==> src/rtl/rnn_pkg.sv <==
// Shared types, register map and saturation helper for the Elman RNN cell.
package rnn_pkg;

    typedef enum logic [2:0] {
        S_IDLE, S_MAC, S_ACT, S_SWAP, S_DENSE, S_DWR, S_DONE
    } state_t;

    localparam logic [3:0] A_CTRL   = 4'd0;
    localparam logic [3:0] A_STATUS = 4'd0;
    localparam logic [3:0] A_X      = 4'd1;
    localparam logic [3:0] A_WX     = 4'd2;
    localparam logic [3:0] A_WH     = 4'd3;
    localparam logic [3:0] A_B      = 4'd4;
    localparam logic [3:0] A_D      = 4'd5;
    localparam logic [3:0] A_DB     = 4'd6;
    localparam logic [3:0] A_Y      = 4'd7;
    localparam logic [3:0] A_SEL    = 4'd8;
    localparam logic [3:0] A_H      = 4'd9;

    localparam int CTRL_START = 0;
    localparam int CTRL_CLR   = 1;
    localparam int CTRL_DENSE = 2;

    localparam int ST_BUSY  = 0;
    localparam int ST_VALID = 1;
    localparam int ST_ERR   = 2;

    localparam int ACT_HTANH = 0;
    localparam int ACT_IDENT = 1;
    localparam int ACT_RELU  = 2;

    localparam int SAT_W = 64;

    // Clamp a wide signed value into the range of a w-bit two's complement number.
    function automatic logic signed [SAT_W-1:0] sat(input logic signed [SAT_W-1:0] v, input int w);
        logic signed [SAT_W-1:0] hi;
        logic signed [SAT_W-1:0] lo;
        hi = (64'sd1 <<< (w - 1)) - 64'sd1;
        lo = ~hi;
        if (v > hi) return hi;
        if (v < lo) return lo;
        return v;
    endfunction

endpackage

==> src/rtl/fx_mac.sv <==
// Signed DWxDW multiply-accumulate; result is sat((acc >>> FRAC) + bias).
module fx_mac
    import rnn_pkg::*;
#(
    parameter int DW   = 16,
    parameter int FRAC = 8,
    parameter int AW   = 36
) (
    input  logic                 clk,
    input  logic                 rst,
    input  logic                 clr,
    input  logic                 en,
    input  logic signed [DW-1:0] a,
    input  logic signed [DW-1:0] b,
    input  logic signed [DW-1:0] bias,
    output logic signed [DW-1:0] res
);

    logic signed [2*DW-1:0]  prod;
    logic signed [AW-1:0]    acc;
    logic signed [AW-1:0]    shifted;
    logic signed [SAT_W-1:0] sum;

    assign prod = a * b;

    always_ff @(posedge clk) begin
        if (rst || clr)
            acc <= '0;
        else if (en)
            acc <= acc + {{(AW-2*DW){prod[2*DW-1]}}, prod};
    end

    assign shifted = acc >>> FRAC;
    assign sum     = {{(SAT_W-AW){shifted[AW-1]}}, shifted} + {{(SAT_W-DW){bias[DW-1]}}, bias};
    assign res     = DW'(sat(sum, DW));

endmodule

==> src/rtl/rnn_cell_p.sv <==
// Elman RNN cell: h' = act(b + Wx*x + Wh*h), optional dense head y = db + D*h',
// all computed serially through one shared fixed-point MAC.
module rnn_cell_p
    import rnn_pkg::*;
#(
    parameter int DW     = 16,
    parameter int FRAC   = 8,
    parameter int EMB    = 4,
    parameter int HID    = 8,
    parameter int OUT_CH = 2,
    parameter int ACT    = 0
) (
    input  logic        clk,
    input  logic        rst,
    input  logic        read,
    input  logic        write,
    input  logic [3:0]  addr,
    input  logic [31:0] data_in,
    output logic [31:0] data_out
);

    localparam int NK = EMB + HID;
    localparam int CW = $clog2(NK + 1);
    localparam int AW = 2*DW + $clog2(NK);
    localparam int EW = (EMB > 1) ? $clog2(EMB) : 1;
    localparam int HW = (HID > 1) ? $clog2(HID) : 1;
    localparam int OW = (OUT_CH > 1) ? $clog2(OUT_CH) : 1;
    localparam logic signed [DW-1:0] ONE     = DW'(1 << FRAC);
    localparam logic signed [DW-1:0] NEG_ONE = -ONE;

    logic signed [DW-1:0] x_mem  [EMB];
    logic signed [DW-1:0] wx     [EMB][HID];
    logic signed [DW-1:0] wh     [HID][HID];
    logic signed [DW-1:0] b_mem  [HID];
    logic signed [DW-1:0] d_mem  [OUT_CH][HID];
    logic signed [DW-1:0] db_mem [OUT_CH];
    logic signed [DW-1:0] y_mem  [OUT_CH];
    logic signed [DW-1:0] h_mem  [2][HID];

    state_t        state;
    logic          busy, valid, err, dense_en, bank;
    logic [7:0]    sel;
    logic [CW-1:0] k, kh;
    logic [HW-1:0] j;
    logic [OW-1:0] c;

    logic [7:0]           row, col;
    logic signed [DW-1:0] val;
    logic signed [DW-1:0] op_a, op_b, bias, mac_res, act_val, rd_v;
    logic                 mac_en, rd_hit;

    assign row = data_in[31:24];
    assign col = data_in[23:16];
    assign val = data_in[DW-1:0];
    assign kh  = k - CW'(EMB);

    // Input terms come first (k < EMB), then recurrent terms from the active bank.
    always_comb begin
        op_a = '0;
        op_b = '0;
        if (state == S_MAC) begin
            if (k < CW'(EMB)) begin
                op_a = x_mem[EW'(k)];
                op_b = wx[EW'(k)][j];
            end else begin
                op_a = h_mem[bank][HW'(kh)];
                op_b = wh[HW'(kh)][j];
            end
        end else if (state == S_DENSE) begin
            op_a = h_mem[bank][HW'(k)];
            op_b = d_mem[c][HW'(k)];
        end
    end

    assign bias   = (state == S_DWR) ? db_mem[c] : b_mem[j];
    assign mac_en = (state == S_MAC) || (state == S_DENSE);

    fx_mac #(.DW(DW), .FRAC(FRAC), .AW(AW)) u_mac (
        .clk  (clk),
        .rst  (rst),
        .clr  (!mac_en),
        .en   (mac_en),
        .a    (op_a),
        .b    (op_b),
        .bias (bias),
        .res  (mac_res)
    );

    always_comb begin
        act_val = mac_res;
        if (ACT == ACT_HTANH) begin
            if (mac_res > ONE)          act_val = ONE;
            else if (mac_res < NEG_ONE) act_val = NEG_ONE;
        end else if (ACT == ACT_RELU && mac_res[DW-1]) begin
            act_val = '0;
        end
    end

    always_ff @(posedge clk) begin
        if (rst) begin
            state    <= S_IDLE;
            busy     <= 1'b0;
            valid    <= 1'b0;
            err      <= 1'b0;
            dense_en <= 1'b0;
            bank     <= 1'b0;
            sel      <= '0;
            k        <= '0;
            j        <= '0;
            c        <= '0;
            for (int i = 0; i < EMB; i++) begin
                x_mem[i] <= '0;
                for (int n = 0; n < HID; n++) wx[i][n] <= '0;
            end
            for (int i = 0; i < HID; i++) begin
                b_mem[i]    <= '0;
                h_mem[0][i] <= '0;
                h_mem[1][i] <= '0;
                for (int n = 0; n < HID; n++) wh[i][n] <= '0;
            end
            for (int i = 0; i < OUT_CH; i++) begin
                db_mem[i] <= '0;
                y_mem[i]  <= '0;
                for (int n = 0; n < HID; n++) d_mem[i][n] <= '0;
            end
        end else begin
            case (state)
                S_IDLE: if (write) begin
                    case (addr)
                        A_CTRL: begin
                            if (data_in[CTRL_CLR]) begin
                                valid <= 1'b0;
                                for (int i = 0; i < HID; i++) begin
                                    h_mem[0][i] <= '0;
                                    h_mem[1][i] <= '0;
                                end
                            end
                            if (data_in[CTRL_START]) begin
                                valid    <= 1'b0;
                                err      <= 1'b0;
                                busy     <= 1'b1;
                                dense_en <= data_in[CTRL_DENSE];
                                k        <= '0;
                                j        <= '0;
                                c        <= '0;
                                state    <= S_MAC;
                            end
                        end
                        A_X:  if ({1'b0, col} < 9'(EMB)) x_mem[EW'(col)] <= val;
                        A_WX: if ({1'b0, row} < 9'(EMB) && {1'b0, col} < 9'(HID))
                                  wx[EW'(row)][HW'(col)] <= val;
                        A_WH: if ({1'b0, row} < 9'(HID) && {1'b0, col} < 9'(HID))
                                  wh[HW'(row)][HW'(col)] <= val;
                        A_B:  if ({1'b0, col} < 9'(HID)) b_mem[HW'(col)] <= val;
                        A_D:  if ({1'b0, row} < 9'(OUT_CH) && {1'b0, col} < 9'(HID))
                                  d_mem[OW'(row)][HW'(col)] <= val;
                        A_DB: if ({1'b0, row} < 9'(OUT_CH)) db_mem[OW'(row)] <= val;
                        default: ;
                    endcase
                end
                S_MAC: begin
                    if (k == CW'(NK - 1)) begin
                        k     <= '0;
                        state <= S_ACT;
                    end else begin
                        k <= k + 1'b1;
                    end
                end
                S_ACT: begin
                    h_mem[~bank][j] <= act_val;
                    if (j == HW'(HID - 1)) begin
                        state <= S_SWAP;
                    end else begin
                        j     <= j + 1'b1;
                        state <= S_MAC;
                    end
                end
                S_SWAP: begin
                    bank  <= ~bank;
                    k     <= '0;
                    c     <= '0;
                    state <= dense_en ? S_DENSE : S_DONE;
                end
                S_DENSE: begin
                    if (k == CW'(HID - 1)) begin
                        k     <= '0;
                        state <= S_DWR;
                    end else begin
                        k <= k + 1'b1;
                    end
                end
                S_DWR: begin
                    y_mem[c] <= mac_res;
                    if (c == OW'(OUT_CH - 1)) begin
                        state <= S_DONE;
                    end else begin
                        c     <= c + 1'b1;
                        state <= S_DENSE;
                    end
                end
                S_DONE: begin
                    valid <= 1'b1;
                    busy  <= 1'b0;
                    state <= S_IDLE;
                end
                default: state <= S_IDLE;
            endcase

            // Parameter and control writes are rejected while a step runs; SEL never is.
            if (write && state != S_IDLE && addr <= A_DB)
                err <= 1'b1;
            if (write && addr == A_SEL)
                sel <= data_in[7:0];
        end
    end

    always_comb begin
        data_out = '0;
        rd_v     = '0;
        rd_hit   = 1'b0;
        if (read) begin
            case (addr)
                A_STATUS: data_out = {29'b0, err, valid, busy};
                A_Y: if ({1'b0, sel} < 9'(OUT_CH)) begin
                    rd_v   = y_mem[OW'(sel)];
                    rd_hit = 1'b1;
                end
                A_H: if ({1'b0, sel} < 9'(HID)) begin
                    rd_v   = h_mem[bank][HW'(sel)];
                    rd_hit = 1'b1;
                end
                default: ;
            endcase
            if (rd_hit)
                data_out = {{(32-DW){rd_v[DW-1]}}, rd_v};
        end
    end

endmodule
==> config.mk <==
export PLATFORM = ihp-sg13g2
export DESIGN_NAME = rnn_cell_p
export DESIGN_NICKNAME = d
export VERILOG_FILES = /design/src/rtl/rnn_pkg.sv /design/src/rtl/fx_mac.sv /design/src/rtl/rnn_cell_p.sv
export SDC_FILE = /design/constraint.sdc
export NUM_CORES = 2
export LEC_CHECK = 0
export CAP_MARGIN = 15
export CORE_UTILIZATION = 30
export CTS_CLUSTER_SIZE = 8
export DETAILED_ROUTE_END_ITERATION = 10
export DONT_BUFFER_PORTS = 1
export PLACE_DENSITY_LB_ADDON = 0.2
export SLEW_MARGIN = 20
export SYNTH_ARGS = -nofsm -noshare
export SYNTH_HDL_FRONTEND = slang
export SYNTH_HIERARCHICAL = 1
export SYNTH_SLANG_ARGS = --single-unit
==> constraint.sdc <==
create_clock -name clk -period 14.7 [get_ports clk]
set_input_delay 1.47 -clock clk [delete_from_list [all_inputs] [get_ports clk]]
set_output_delay 1.47 -clock clk [all_outputs]
set_load 0.02 [all_outputs]
==> ihp-sg13g2_excerpts/config.mk <==
# Some lines of ihp-sg13g2/config.mk
# The design's config.mk overrides what is set with ?=.
export DONT_USE_CELLS += \
sg13g2_lgcp_1 \
sg13g2_sighold \
sg13g2_slgcp_1 \
sg13g2_dfrbp_2
export IO_PLACER_V ?= Metal2
export IO_PLACER_H ?= Metal3
export MIN_ROUTING_LAYER    ?= Metal2
export MAX_ROUTING_LAYER    ?= Metal5
==> ihp-sg13g2_excerpts/tech.lef <==
# Some lines of ihp-sg13g2/lef/sg13g2_tech.lef
LAYER Metal1
  TYPE ROUTING ;
  DIRECTION HORIZONTAL ;
  PITCH 0.42 ;
  WIDTH 0.16 ;
END Metal1
LAYER Metal2
  TYPE ROUTING ;
  DIRECTION VERTICAL ;
  PITCH 0.48 ;
  WIDTH 0.20 ;
END Metal2
LAYER Metal3
  TYPE ROUTING ;
  DIRECTION HORIZONTAL ;
  PITCH 0.42 ;
  WIDTH 0.20 ;
END Metal3
LAYER Metal4
  TYPE ROUTING ;
  DIRECTION VERTICAL ;
  PITCH 0.48 ;
  WIDTH 0.20 ;
END Metal4
LAYER Metal5
  TYPE ROUTING ;
  DIRECTION HORIZONTAL ;
  PITCH 0.42 ;
  WIDTH 0.20 ;
END Metal5
# Some lines of ihp-sg13g2/lef/sg13g2_stdcell.lef
SITE CoreSite
  CLASS CORE ;
  SIZE 0.48 BY 3.78 ;
END CoreSite
==> ihp-sg13g2_excerpts/setRC.tcl <==
# Some lines of ihp-sg13g2/setRC.tcl
# kohm/um and pF/um, for estimates until the routed wires are extracted.
set_layer_rc -layer Metal2 -resistance 2.53519E-03 -capacitance 1.69121E-04
set_layer_rc -layer Metal3 -resistance 1.54329E-03 -capacitance 1.82832E-04
set_layer_rc -layer Metal4 -resistance 6.31424E-04 -capacitance 1.66454E-04
set_layer_rc -layer Metal5 -resistance 6.84051E-04 -capacitance 8.57431E-05
set_wire_rc -signal -resistance 2.07259E-03 -capacitance 1.73072E-04
set_wire_rc -clock -resistance 2.48603E-03 -capacitance 1.44812E-04
==> ihp-sg13g2_excerpts/cells.lib <==
/* Excerpt of the cell library that the flow read, with its values unchanged. It holds, for a
   selection of cell families, the type with the most total area after synthesis. It also covers
   part of the worst setup path after layout. Some of that path's arcs have their delay table, in
   full. Of an arc's conditions, only those that set its delay on the path are kept. The other
   tables are samples, cut to their first index points. Other cells, attributes and tables are
   omitted. */
/* ihp-sg13g2/lib/sg13g2_stdcell_typ_1p20V_25C.lib */
library (sg13g2_stdcell_typ_1p20V_25C) {
  delay_model : table_lookup;
  capacitive_load_unit (1,pf);
  leakage_power_unit : "1pW";
  time_unit : "1ns";
  voltage_unit : "1V";
  nom_temperature : 25;
  nom_voltage : 1.2;
  operating_conditions (sg13g2_stdcell_typ_1p20V_25C) {
    process : 1;
    temperature : 25;
    voltage : 1.2;
  }
  power_lut_template (POWER_7x7ds1) {
    variable_1 : input_transition_time;
    variable_2 : total_output_net_capacitance;
  }
  lu_table_template (TIMING_DELAY_7x7ds1) {
    variable_1 : input_net_transition;
    variable_2 : total_output_net_capacitance;
  }
  power_lut_template (passive_POWER_7x1ds1) {
    variable_1 : input_transition_time;
  }
  cell (sg13g2_a21o_1) {
    area : 12.7008;
    pin (X) {
      direction : "output";
      function : "((A1*A2)+B1)";
      timing () {
        related_pin : "A2";
        timing_sense : positive_unate;
        timing_type : combinational;
        when : "!B1";
        cell_fall (TIMING_DELAY_7x7ds1) {
          index_1 ("0.0186, 0.0966, 0.174, 0.3294, 0.6408, 1.263, 2.5074");
          index_2 ("0.001, 0.0234, 0.039, 0.0648, 0.108, 0.18, 0.3");
          values ( \
            "0.100553, 0.165033, 0.201213, 0.259171, 0.355489, 0.515701, 0.782203", \
            "0.131804, 0.196942, 0.23306, 0.291116, 0.387456, 0.548023, 0.814058", \
            "0.153553, 0.220067, 0.256482, 0.31468, 0.411171, 0.57123, 0.837844", \
            "0.18601, 0.25557, 0.292401, 0.350942, 0.447564, 0.607951, 0.87445", \
            "0.229472, 0.306266, 0.343796, 0.40263, 0.499519, 0.660145, 0.926723", \
            "0.282862, 0.371853, 0.412092, 0.472445, 0.56862, 0.728643, 0.996356", \
            "0.351107, 0.459021, 0.503041, 0.567354, 0.664991, 0.826321, 1.09324" \
          );
        }
      }
    }
    pin (A1) {
      direction : "input";
      capacitance : 0.00271758;
    }
    pin (A2) {
      direction : "input";
      capacitance : 0.00280734;
    }
    pin (B1) {
      direction : "input";
      capacitance : 0.00263163;
    }
  }
  cell (sg13g2_dfrbpq_1) {
    area : 48.9888;
    cell_leakage_power : 510.516;
    pin (Q) {
      direction : "output";
      function : "IQ";
      timing () {
        related_pin : "CLK";
        timing_sense : non_unate;
        timing_type : rising_edge;
        cell_rise (TIMING_DELAY_7x7ds1) {
          index_1 ("0.0186, 0.0966, 0.174, 0.3294, 0.6408, 1.263, 2.5074");
          index_2 ("0.001, 0.0234, 0.039, 0.0648, 0.108, 0.18, 0.3");
          values ( \
            "0.156312, 0.221556, 0.264872, 0.336742, 0.456284, 0.655461, 0.98727", \
            "0.193883, 0.259702, 0.303134, 0.374646, 0.494267, 0.693571, 1.02603", \
            "0.219552, 0.28525, 0.328671, 0.400172, 0.519756, 0.718981, 1.05283", \
            "0.258003, 0.323679, 0.367198, 0.438686, 0.558207, 0.75734, 1.0894", \
            "0.313349, 0.378983, 0.422406, 0.494019, 0.613563, 0.812697, 1.14462", \
            "0.389671, 0.455303, 0.498808, 0.570266, 0.689911, 0.889149, 1.22102", \
            "0.492522, 0.55849, 0.601935, 0.673454, 0.793027, 0.992345, 1.32417" \
          );
        }
      }
    }
    pin (CLK) {
      direction : "input";
      capacitance : 0.00276968;
      internal_power () {
        rise_power (passive_POWER_7x1ds1) {
          index_1 ("0.0186, 0.0966");
          values ( \
            "0.0110468, 0.0106605" \
          );
        }
      }
    }
    pin (D) {
      direction : "input";
      capacitance : 0.00141962;
    }
    pin (RESET_B) {
      direction : "input";
      capacitance : 0.00508666;
    }
    ff (IQ,IQN) {
      clear : "RESET_B'";
      clocked_on : "CLK";
      next_state : "D";
    }
  }
  cell (sg13g2_mux2_1) {
    area : 18.144;
    cell_leakage_power : 246.339;
    pin (X) {
      direction : "output";
      function : "(!S*A0)+(S*A1)";
    }
    pin (A0) {
      direction : "input";
      capacitance : 0.00278055;
    }
    pin (A1) {
      direction : "input";
      capacitance : 0.00288461;
    }
    pin (S) {
      direction : "input";
      capacitance : 0.00505031;
    }
  }
  cell (sg13g2_nand2_1) {
    area : 7.2576;
    cell_leakage_power : 81.2456;
    pin (Y) {
      direction : "output";
      function : "!(A*B)";
      internal_power () {
        related_pin : "B";
        rise_power (POWER_7x7ds1) {
          index_1 ("0.0186, 0.0966");
          index_2 ("0.001, 0.0234, 0.039");
          values ( \
            "0.00191815, 0.00206323, 0.00203896", \
            "0.00176814, 0.00192937, 0.00193448" \
          );
        }
      }
    }
    pin (A) {
      direction : "input";
      capacitance : 0.00288593;
    }
    pin (B) {
      direction : "input";
      capacitance : 0.00297812;
    }
  }
}
After elaboration in Yosys (flattened, before gate mapping)
Memory sizes are Yosys's and may differ from the RTL's. A register that Yosys moved wholly into a read port is not among the register bits.
Cells that the tools add are included.
{"block": "op_classes", "addsub": 6, "div_mod_pow": 0, "n_reduce_logical": 38, "mux": 188, "shifts": 0, "multipliers": 1, "bitwise_logic": 22, "n_eq_ne": 25, "order_cmp": 20}
{"op": "$mux 128", "n": 12}
{"op": "$mux 16", "n": 49}
{"op": "$reduce_or 128->1", "n": 4}
{"op": "$bmux 16 s3", "n": 6}
{"op": "$demux 16 s3", "n": 2}
{"op": "$mux 1", "n": 81}
{"op": "$mux 32", "n": 2}
{"op": "$reduce_or 16->1", "n": 4}
{"op": "$mux 3", "n": 14}
{"op": "$add 36x36->36", "n": 1}
{"op": "$mul 16x16->32", "n": 1}
{"op": "$pmux 16 s2", "n": 1}
{"op": "$add 28x16->29", "n": 1}
{"op": "$gt 29x16->1 const B", "n": 1}
{"op": "$lt 29x16->1 const B", "n": 1}
{"op": "$lt 8x4->1 const B", "n": 3}
{"op": "$reduce_and 4->1", "n": 6}
{"op": "$eq 4x3->1 const B", "n": 5}
{"op": "$ge 4x4->1 const B", "n": 5}
{"op": "$mux 4", "n": 5}
{"op": "$not 3->4", "n": 5}
{"op": "$mux 2", "n": 9}
{"op": "$pmux 3 s6", "n": 1}
{"op": "$gt 16x10->1 const B", "n": 1}
{"op": "other kinds (34)", "n": 80}
{"block": "word_totals", "ff_bits": 60, "mem_count": 8, "rom_bits": 0, "ram_bits": 2304, "wordCells": 319, "latch_bits": 0}
{"memory": "wh", "depth": 8, "word_bits": 128, "rd": 1, "rd_clocked_by_memory_dff": 0, "write_ports": 8, "line_no": "rnn_cell_p.sv:33", "text": "logic signed [DW-1:0] wh [HID][HID];"}
{"memory": "wx", "depth": 4, "word_bits": 128, "rd": 1, "rd_clocked_by_memory_dff": 1, "write_ports": 4, "line_no": "rnn_cell_p.sv:32", "text": "logic signed [DW-1:0] wx [EMB][HID];"}
{"memory": "d_mem", "depth": 2, "word_bits": 128, "rd": 1, "rd_clocked_by_memory_dff": 1, "write_ports": 2, "line_no": "rnn_cell_p.sv:35", "text": "logic signed [DW-1:0] d_mem [OUT_CH][HID];"}
{"memory": "h_mem", "depth": 2, "word_bits": 128, "rd": 1, "rd_clocked_by_memory_dff": 1, "write_ports": 2, "line_no": "rnn_cell_p.sv:38", "text": "logic signed [DW-1:0] h_mem [2][HID];"}
{"memory": "b_mem", "depth": 8, "word_bits": 16, "rd": 1, "rd_clocked_by_memory_dff": 1, "write_ports": 8, "line_no": "rnn_cell_p.sv:34", "text": "logic signed [DW-1:0] b_mem [HID];"}
{"memory": "x_mem", "depth": 4, "word_bits": 16, "rd": 1, "rd_clocked_by_memory_dff": 1, "write_ports": 4, "line_no": "rnn_cell_p.sv:31", "text": "logic signed [DW-1:0] x_mem [EMB];"}
{"memory": "+2 memories"}

Logic depth before layout (Yosys ltp)
{"block": "logic_depth", "depth_word": 12, "ltp_mapped": 62}

Cells and area by module
Netlist, hierarchy kept.
{"module": "rnn_cell_p", "cells_each": 11306, "instances": 1, "area_per_inst_um2": 213523.8}
{"module": "fx_mac", "cells_each": 3094, "instances": 1, "area_per_inst_um2": 32811.1}

Worst setup path before layout
Ideal clock, no wire load.
{"block": "synth_path", "kind": "register to register", "from": "reg (tool-made name)", "to": "mem h_mem[1][113] (netlist bit)", "arrival_ps": 6264, "slack_ps": 8308, "path_stages_with_launch": 60, "setup_time_ps": 128, "path_buffers": 14, "required_ps": 14572, "cell_sequence": "dfrbpq_1 > buf_1 > buf_2 > mux4_1 > nor2b_1 > a21oi_1 > a21oi_1 > a22oi_1 > o21ai_1 > a21o_1 > buf_1 > a21oi_1 > nor2_1 > a21oi_1 > o21ai_1 > and2_1 > buf_1 > a21oi_1 > (+24 left out) > o21ai_1 > nand3_1 > a221oi_1 > nand3_1 > nand2_1 > buf_1 > buf_1 > o21ai_1 > buf_1 > nor4_1 > nand2_1 > a21o_1 > o21ai_1 > buf_2 > nand2_1 > buf_2 > buf_2 > o21ai_1"}
{"item": "end, declared", "line_no": "rnn_cell_p.sv:38"}

Worst setup path after layout
{"block": "layout_path", "from": "reg j[0]", "to": "reg u_mac.acc[34]"}
{"block": "layout_between", "elab_chain_cells": 8}
{"item": "start, declared", "line_no": "rnn_cell_p.sv:44", "text": "logic [HW-1:0] j;"}
{"item": "start signal, assigned", "line_no": "rnn_cell_p.sv:174", "text": "j <= j + 1'b1;"}
{"item": "$not 3->4 (not written as such) (*)", "line_no": "rnn_cell_p.sv:64, rnn_cell_p.sv:67"}
{"item": "$bmux 16 s3, on equally long branches", "line_no": "rnn_cell_p.sv:67, rnn_cell_p.sv:64"}
{"item": "$mux 16, on equally long branches (2 in series)", "line_no": "rnn_cell_p.sv:67, rnn_cell_p.sv:64"}
{"item": "$mux 16 (*)", "line_no": "rnn_cell_p.sv:62", "text": "if (k < CW'(EMB)) begin"}
{"item": "$mux 16 (*)", "line_no": "rnn_cell_p.sv:61", "text": "if (state == S_MAC) begin"}
{"item": "via op_b[3]", "line_no": "rnn_cell_p.sv:49", "text": "logic signed [DW-1:0] op_a, op_b, bias, mac_res, act_val, rd_v;"}
{"item": "$mul 16x16->32 (*)", "line_no": "fx_mac.sv:24", "text": "assign prod = a * b;"}
{"item": "$add 36x36->36 (*)", "line_no": "fx_mac.sv:30", "text": "acc <= acc + {{(AW-2*DW){prod[2*DW-1]}}, prod};"}
{"item": "end signal, assigned", "line_no": "fx_mac.sv:30"}
{"item": "end, declared", "line_no": "fx_mac.sv:20", "text": "logic signed [AW-1:0] acc;"}
Mark *: on every way through the listed nets, which the timed path passes. The rest lies on a longest branch. The select of a mux whose other input is x is not followed.
A chain may end at the register's enable or synchronous reset.

The excerpt's cells in the synthesized netlist
{"lib_cell": "dfrbpq_1", "n": 2276, "area_um2": 111498.5}
{"lib_cell": "nand2_1", "n": 3356, "area_um2": 24356.5}
{"lib_cell": "mux2_1", "n": 1104, "area_um2": 20031.0}
{"lib_cell": "a21o_1", "n": 102, "area_um2": 1295.5}
{"lib_cell": "other types (36)", "n": 7562, "area_um2": 89153.4}
{"lib_cell": "total", "n": 14400, "area_um2": 246334.9}

Slew, load and delay along the final worst setup path
Loads are pin plus wire capacitance. Wire resistance can move a delay away from a plain table lookup.
{"block": "layout_launch", "kind": "register to register", "launch_clk_at_ns": 0.5113}
{"lib_cell": "dfrbpq_1", "pins": "CLK->Q", "edges": "rise->rise", "wire_delay_in_ns": 0.0000, "input_slew_ns": 0.0259, "fanout": 6, "load_cap_pF": 0.0241, "cell_delay_ns": 0.2270}
{"lib_cell": "buf_1", "pins": "A->X", "edges": "rise->rise", "wire_delay_in_ns": 0.0002, "input_slew_ns": 0.1039, "fanout": 7, "load_cap_pF": 0.0478, "cell_delay_ns": 0.2186}
{"lib_cell": "nand2_1", "pins": "B->Y", "edges": "rise->fall", "wire_delay_in_ns": 0.0005, "input_slew_ns": 0.1996, "fanout": 5, "load_cap_pF": 0.1088, "cell_delay_ns": 0.5569}
{"lib_cell": "nor2_1", "pins": "B->Y", "edges": "fall->rise", "wire_delay_in_ns": 0.0023, "input_slew_ns": 0.6138, "fanout": 7, "load_cap_pF": 0.1188, "cell_delay_ns": 0.9923}
{"lib_cell": "buf_1", "pins": "A->X", "edges": "rise->rise", "wire_delay_in_ns": 0.0039, "input_slew_ns": 1.0030, "fanout": 8, "load_cap_pF": 0.0834, "cell_delay_ns": 0.4514}
{"lib_cell": "buf_1", "pins": "A->X", "edges": "rise->rise", "wire_delay_in_ns": 0.0025, "input_slew_ns": 0.3450, "fanout": 8, "load_cap_pF": 0.1055, "cell_delay_ns": 0.4305}
{"lib_cell": "a21oi_1", "pins": "A1->Y", "edges": "rise->fall", "wire_delay_in_ns": 0.0050, "input_slew_ns": 0.4317, "fanout": 1, "load_cap_pF": 0.0138, "cell_delay_ns": 0.2245}
{"lib_cell": "o21ai_1", "pins": "A2->Y", "edges": "fall->rise", "wire_delay_in_ns": 0.0004, "input_slew_ns": 0.1657, "fanout": 1, "load_cap_pF": 0.0207, "cell_delay_ns": 0.2614}
{"lib_cell": "a221oi_1", "pins": "C1->Y", "edges": "rise->fall", "wire_delay_in_ns": 0.0008, "input_slew_ns": 0.2438, "fanout": 1, "load_cap_pF": 0.0561, "cell_delay_ns": 0.2744}
{"lib_cell": "o21ai_1", "pins": "A2->Y", "edges": "fall->rise", "wire_delay_in_ns": 0.0056, "input_slew_ns": 0.3954, "fanout": 6, "load_cap_pF": 0.0614, "cell_delay_ns": 0.6491}
{"lib_cell": "buf_1", "pins": "A->X", "edges": "rise->rise", "wire_delay_in_ns": 0.0051, "input_slew_ns": 0.6417, "fanout": 8, "load_cap_pF": 0.0448, "cell_delay_ns": 0.3072}
{"lib_cell": "buf_1", "pins": "A->X", "edges": "rise->rise", "wire_delay_in_ns": 0.0020, "input_slew_ns": 0.1896, "fanout": 8, "load_cap_pF": 0.0470, "cell_delay_ns": 0.2388}
{"lib_cell": "(+23 left out)"}
{"lib_cell": "nand3b_1", "pins": "A_N->Y", "edges": "fall->fall", "wire_delay_in_ns": 0.0000, "input_slew_ns": 0.0490, "fanout": 2, "load_cap_pF": 0.0082, "cell_delay_ns": 0.1329}
{"lib_cell": "a22oi_1", "pins": "B1->Y", "edges": "fall->rise", "wire_delay_in_ns": 0.0001, "input_slew_ns": 0.0936, "fanout": 2, "load_cap_pF": 0.0093, "cell_delay_ns": 0.1370}
{"lib_cell": "nor2_1", "pins": "B->Y", "edges": "rise->fall", "wire_delay_in_ns": 0.0001, "input_slew_ns": 0.1197, "fanout": 1, "load_cap_pF": 0.0054, "cell_delay_ns": 0.0628}
{"lib_cell": "o21ai_1", "pins": "A1->Y", "edges": "fall->rise", "wire_delay_in_ns": 0.0001, "input_slew_ns": 0.0481, "fanout": 3, "load_cap_pF": 0.0108, "cell_delay_ns": 0.1470}
{"lib_cell": "nand3_1", "pins": "A->Y", "edges": "rise->fall", "wire_delay_in_ns": 0.0001, "input_slew_ns": 0.1388, "fanout": 1, "load_cap_pF": 0.0047, "cell_delay_ns": 0.1044}
{"lib_cell": "a21o_1", "pins": "A2->X", "edges": "fall->fall", "wire_delay_in_ns": 0.0000, "input_slew_ns": 0.0806, "fanout": 1, "load_cap_pF": 0.0058, "cell_delay_ns": 0.1392}
{"lib_cell": "a21oi_1", "pins": "A1->Y", "edges": "fall->rise", "wire_delay_in_ns": 0.0001, "input_slew_ns": 0.0348, "fanout": 2, "load_cap_pF": 0.0089, "cell_delay_ns": 0.0990}
{"lib_cell": "o21ai_1", "pins": "A1->Y", "edges": "rise->fall", "wire_delay_in_ns": 0.0001, "input_slew_ns": 0.1081, "fanout": 2, "load_cap_pF": 0.0098, "cell_delay_ns": 0.1170}
{"lib_cell": "a22oi_1", "pins": "B1->Y", "edges": "fall->rise", "wire_delay_in_ns": 0.0001, "input_slew_ns": 0.0809, "fanout": 5, "load_cap_pF": 0.0336, "cell_delay_ns": 0.2765}
{"lib_cell": "mux2_1", "pins": "S->X", "edges": "rise->fall", "wire_delay_in_ns": 0.0006, "input_slew_ns": 0.3071, "fanout": 1, "load_cap_pF": 0.0071, "cell_delay_ns": 0.2373}
{"lib_cell": "xor2_1", "pins": "B->X", "edges": "fall->fall", "wire_delay_in_ns": 0.0001, "input_slew_ns": 0.0461, "fanout": 1, "load_cap_pF": 0.0033, "cell_delay_ns": 0.0982}
{"lib_cell": "nor2_1", "pins": "B->Y", "edges": "fall->rise", "wire_delay_in_ns": 0.0000, "input_slew_ns": 0.0491, "fanout": 1, "load_cap_pF": 0.0026, "cell_delay_ns": 0.0541}
{"block": "layout_path_end", "arrival_ns": 10.7998, "required_ns": 15.0892, "slack_ns": 4.2894}

==> results_dict.tcl <==
set metrics [dict create \
    final_cell_mix "3356 x nand2_1, 2276 x dfrbpq_1, 2276 x tiehi" \
    vias 104000 \
    hold_buffers 0 \
    synth_cells 14400 \
    port-buffer-count 0 \
    cpMaxStageDelayCell "nor2_1" \
    violations "max-fanout violations" \
    cp_slowest_stage_delay_ns 0.99 \
    critPathRequiredTime_ns 15.09 \
    final_common_cell "nand2_1" \
    die_h_um 941 \
    core_area_mm2 0.818 \
    metal2_length_mm 318 \
    wl_metal4_mm 20.5 \
    min_period_ns 10.41 \
    clock_latency_ns 0.53 \
    die_area_mm2 0.886 \
    routabilityCongestion 0.459 \
    ys_ff_latch 2276 \
    ys_seq_area_frac 0.453 \
    worstHoldStart "d_mem[1][58]" \
    syn_to_final_growth_pct 10.8 \
    grt_pass1_wl_mm 895 \
    reg2regPathDepth 46 \
    rsz0062_at_grt "no" \
    worst-path-max-fanout 8 \
    hold_ws_ns 0.280 \
    setup_viol 0 \
    nets 16900 \
    ys_types 40 \
    finClkSkew_ns 0.0209 \
    dp_hpwl_mm 495 \
    ys.flop_type "dfrbpq_1" \
    max-vdd-ir-drop_mv 4.13 \
    leakage_nw 35300 \
    taps 0 \
    arrival_ns 10.80 \
    period_share 0.708 \
    antenna_left 0 \
    drv_fanout 5 \
    globalRouteOverflowTotal 0 \
    wl_metal3_mm 300 \
    clk_pin_slew_worst_paths_ns 0.03 \
    initial_core_util 0.301 \
    viasPerCell 6.15 \
    maxSlewViolCount 0 \
    grt_use_total 0.0896 \
    die_w_um 941 \
    start_kind "flip-flop" \
    io_pins 72 \
    syn_area_per_cell_um2 17.1 \
    cts.path.max_buffers 4 \
    endpoint_kind "flip-flop" \
    drtIter0Drc 5853 \
    setup_tns_ns 0 \
    relSlewSlack 0.431 \
    drive_above_1_share 0.0295 \
    cts_buffers 355 \
    antenna_found_initial 25 \
    status "complete, but fails checks" \
    hold-path-endpoint "d_mem[1][58]" \
    wl_per_cell_um 37.8 \
    cts_setup_buffers 0 \
    hold_viol_final 0 \
    dr.pass1.iters 5 \
    grt_max_degree 221 \
    drt_wl_total_mm 641 \
    rr_startpoint "j[0]" \
    worstSetupPathType "flip-flop to flip-flop" \
    synthesis.area_mm2 0.246 \
    min_path_type "flip-flop to flip-flop" \
    cts_tree "done" \
    clkSinkCount 2276 \
    grt_pass1_vias 105000 \
    rows 239 \
    cts_root_buf "buf_16" \
    crit_top_cell "o21ai_1" \
    tightestPinTransition_ns 1.43 \
    yosys_warnings 4 \
    r2r_end "u_mac/acc[34]" \
    fmax_mhz 96.1 \
    power.density_mw_per_mm2 53.6 \
    drc 0 \
    cap_viol_max_count 0 \
    r2r_slack_ns 4.29 \
    htreeDepth 6 \
    whs_path_depth 2 \
    post_cts_resized 0 \
]
## stage by stage
stage                     area, µm²  total power [W]  std cells   util  setup slack [ns]
final                        273000           0.0146      16900  0.334              4.29
after global routing         273000           0.0149      16900  0.334              3.29
after CTS                    273000           0.0146      16900  0.333              4.22
after detailed placement     255000          0.00873      16500  0.312              4.23
after global placement       254000          0.00871      16400  0.310              4.01
after floorplan              263000          0.00866      16700      -              8.31
## metal layers
layer   part of all wire  GRT usage
Metal4             0.032    0.00304
Metal3              0.47      0.155
Metal5            0.0016   0.000348
Metal2              0.50      0.204
## flip-flops by register name, indices dropped and copies added, names as in the netlist, 4 cells and up, named ones only
| name | flops |
|---|---|
| b_mem | 128 |
| d_mem | 256 |
| db_mem | 32 |
| h_mem | 160 |
| k | 4 |
| sel | 8 |
| u_mac/acc | 36 |
| wh | 1024 |
| wx | 512 |
| x_mem | 64 |
| y_mem | 32 |
## area by class of cell
class                      count  area, µm²
clock inverter                 3       27.2
inverter                     168        914
tie                         2276      16500
fill                       52800     545000
antenna                       29        158
multi-input combinational  10300     115000
sequential                  2276     111000
timing repair buffer        1469      11100
clock buffer                 390      17700
## report_power, final
group	internal, W	switching, W
combinational	0.0000537	0.000225
sequential	0.00839	0.000000633
clock	0.00385	0.00208
total	0.0123	0.00231
## cells in the mapped netlist, drive strengths merged, types with 89 or more instances
cell type | n | share of area
mux4 | 434 | 0.067
xnor2 | 443 | 0.026
xor2 | 187 | 0.011
nor3 | 132 | 0.0050
dfrbpq | 2276 | 0.45
a22oi | 212 | 0.0093
nand2b | 173 | 0.0064
a21oi | 308 | 0.012
buf | 1626 | 0.076
or2 | 96 | 0.0035
nand2 | 3396 | 0.10
a21o | 103 | 0.0053
mux2 | 1104 | 0.081
nor2b | 771 | 0.028
nand4 | 104 | 0.0046
a221oi | 89 | 0.0052
inv | 168 | 0.0037
nor2 | 436 | 0.013
and2 | 167 | 0.0062
o21ai | 1875 | 0.069
nand3 | 141 | 0.0052
## how the worst max path moves through the flow
stage	startpoint	end	slack [ns]	depth (start not counted)
5_1_grt	j[0]	u_mac/acc[33]	3.29	46
4_1_cts	j[0]	u_mac/acc[34]	4.22	46
6_report	j[0]	u_mac/acc[34]	4.29	46
3_3_place_gp	j[0]	u_mac/acc[32]	4.01	46
2_1_floorplan	flip-flop	h_mem[1][113]	8.31	59
3_5_place_dp	j[0]	u_mac/acc[34]	4.23	46
## cells by family (layout without fill, tap and decap cells)
family          count (synthesis)  in the layout  share of synthesized area
mux                          1538           1538                      0.148
simple gates                 5573           5573                      0.181
compound gates               2587           2587                      0.101
xor+xnor                      630            630                     0.0371
buf+inv                      1794           2030                     0.0799
other cells                     2           2305                  0.0000589
flops                        2276           2276                      0.453
## worst max-delay path: cells and delay by family, from the launching register on
family | cells | cell delay, ns
AOI/OAI and AO/OA | 19 | 3.49
xor gates and xnor gates | 6 | 1.24
buffers and inverters | 5 | 1.65
DFF | 1 | 0.23
muxes | 1 | 0.24
and+or+nand+nor | 15 | 3.42
(Power assumes the default switching activity.)
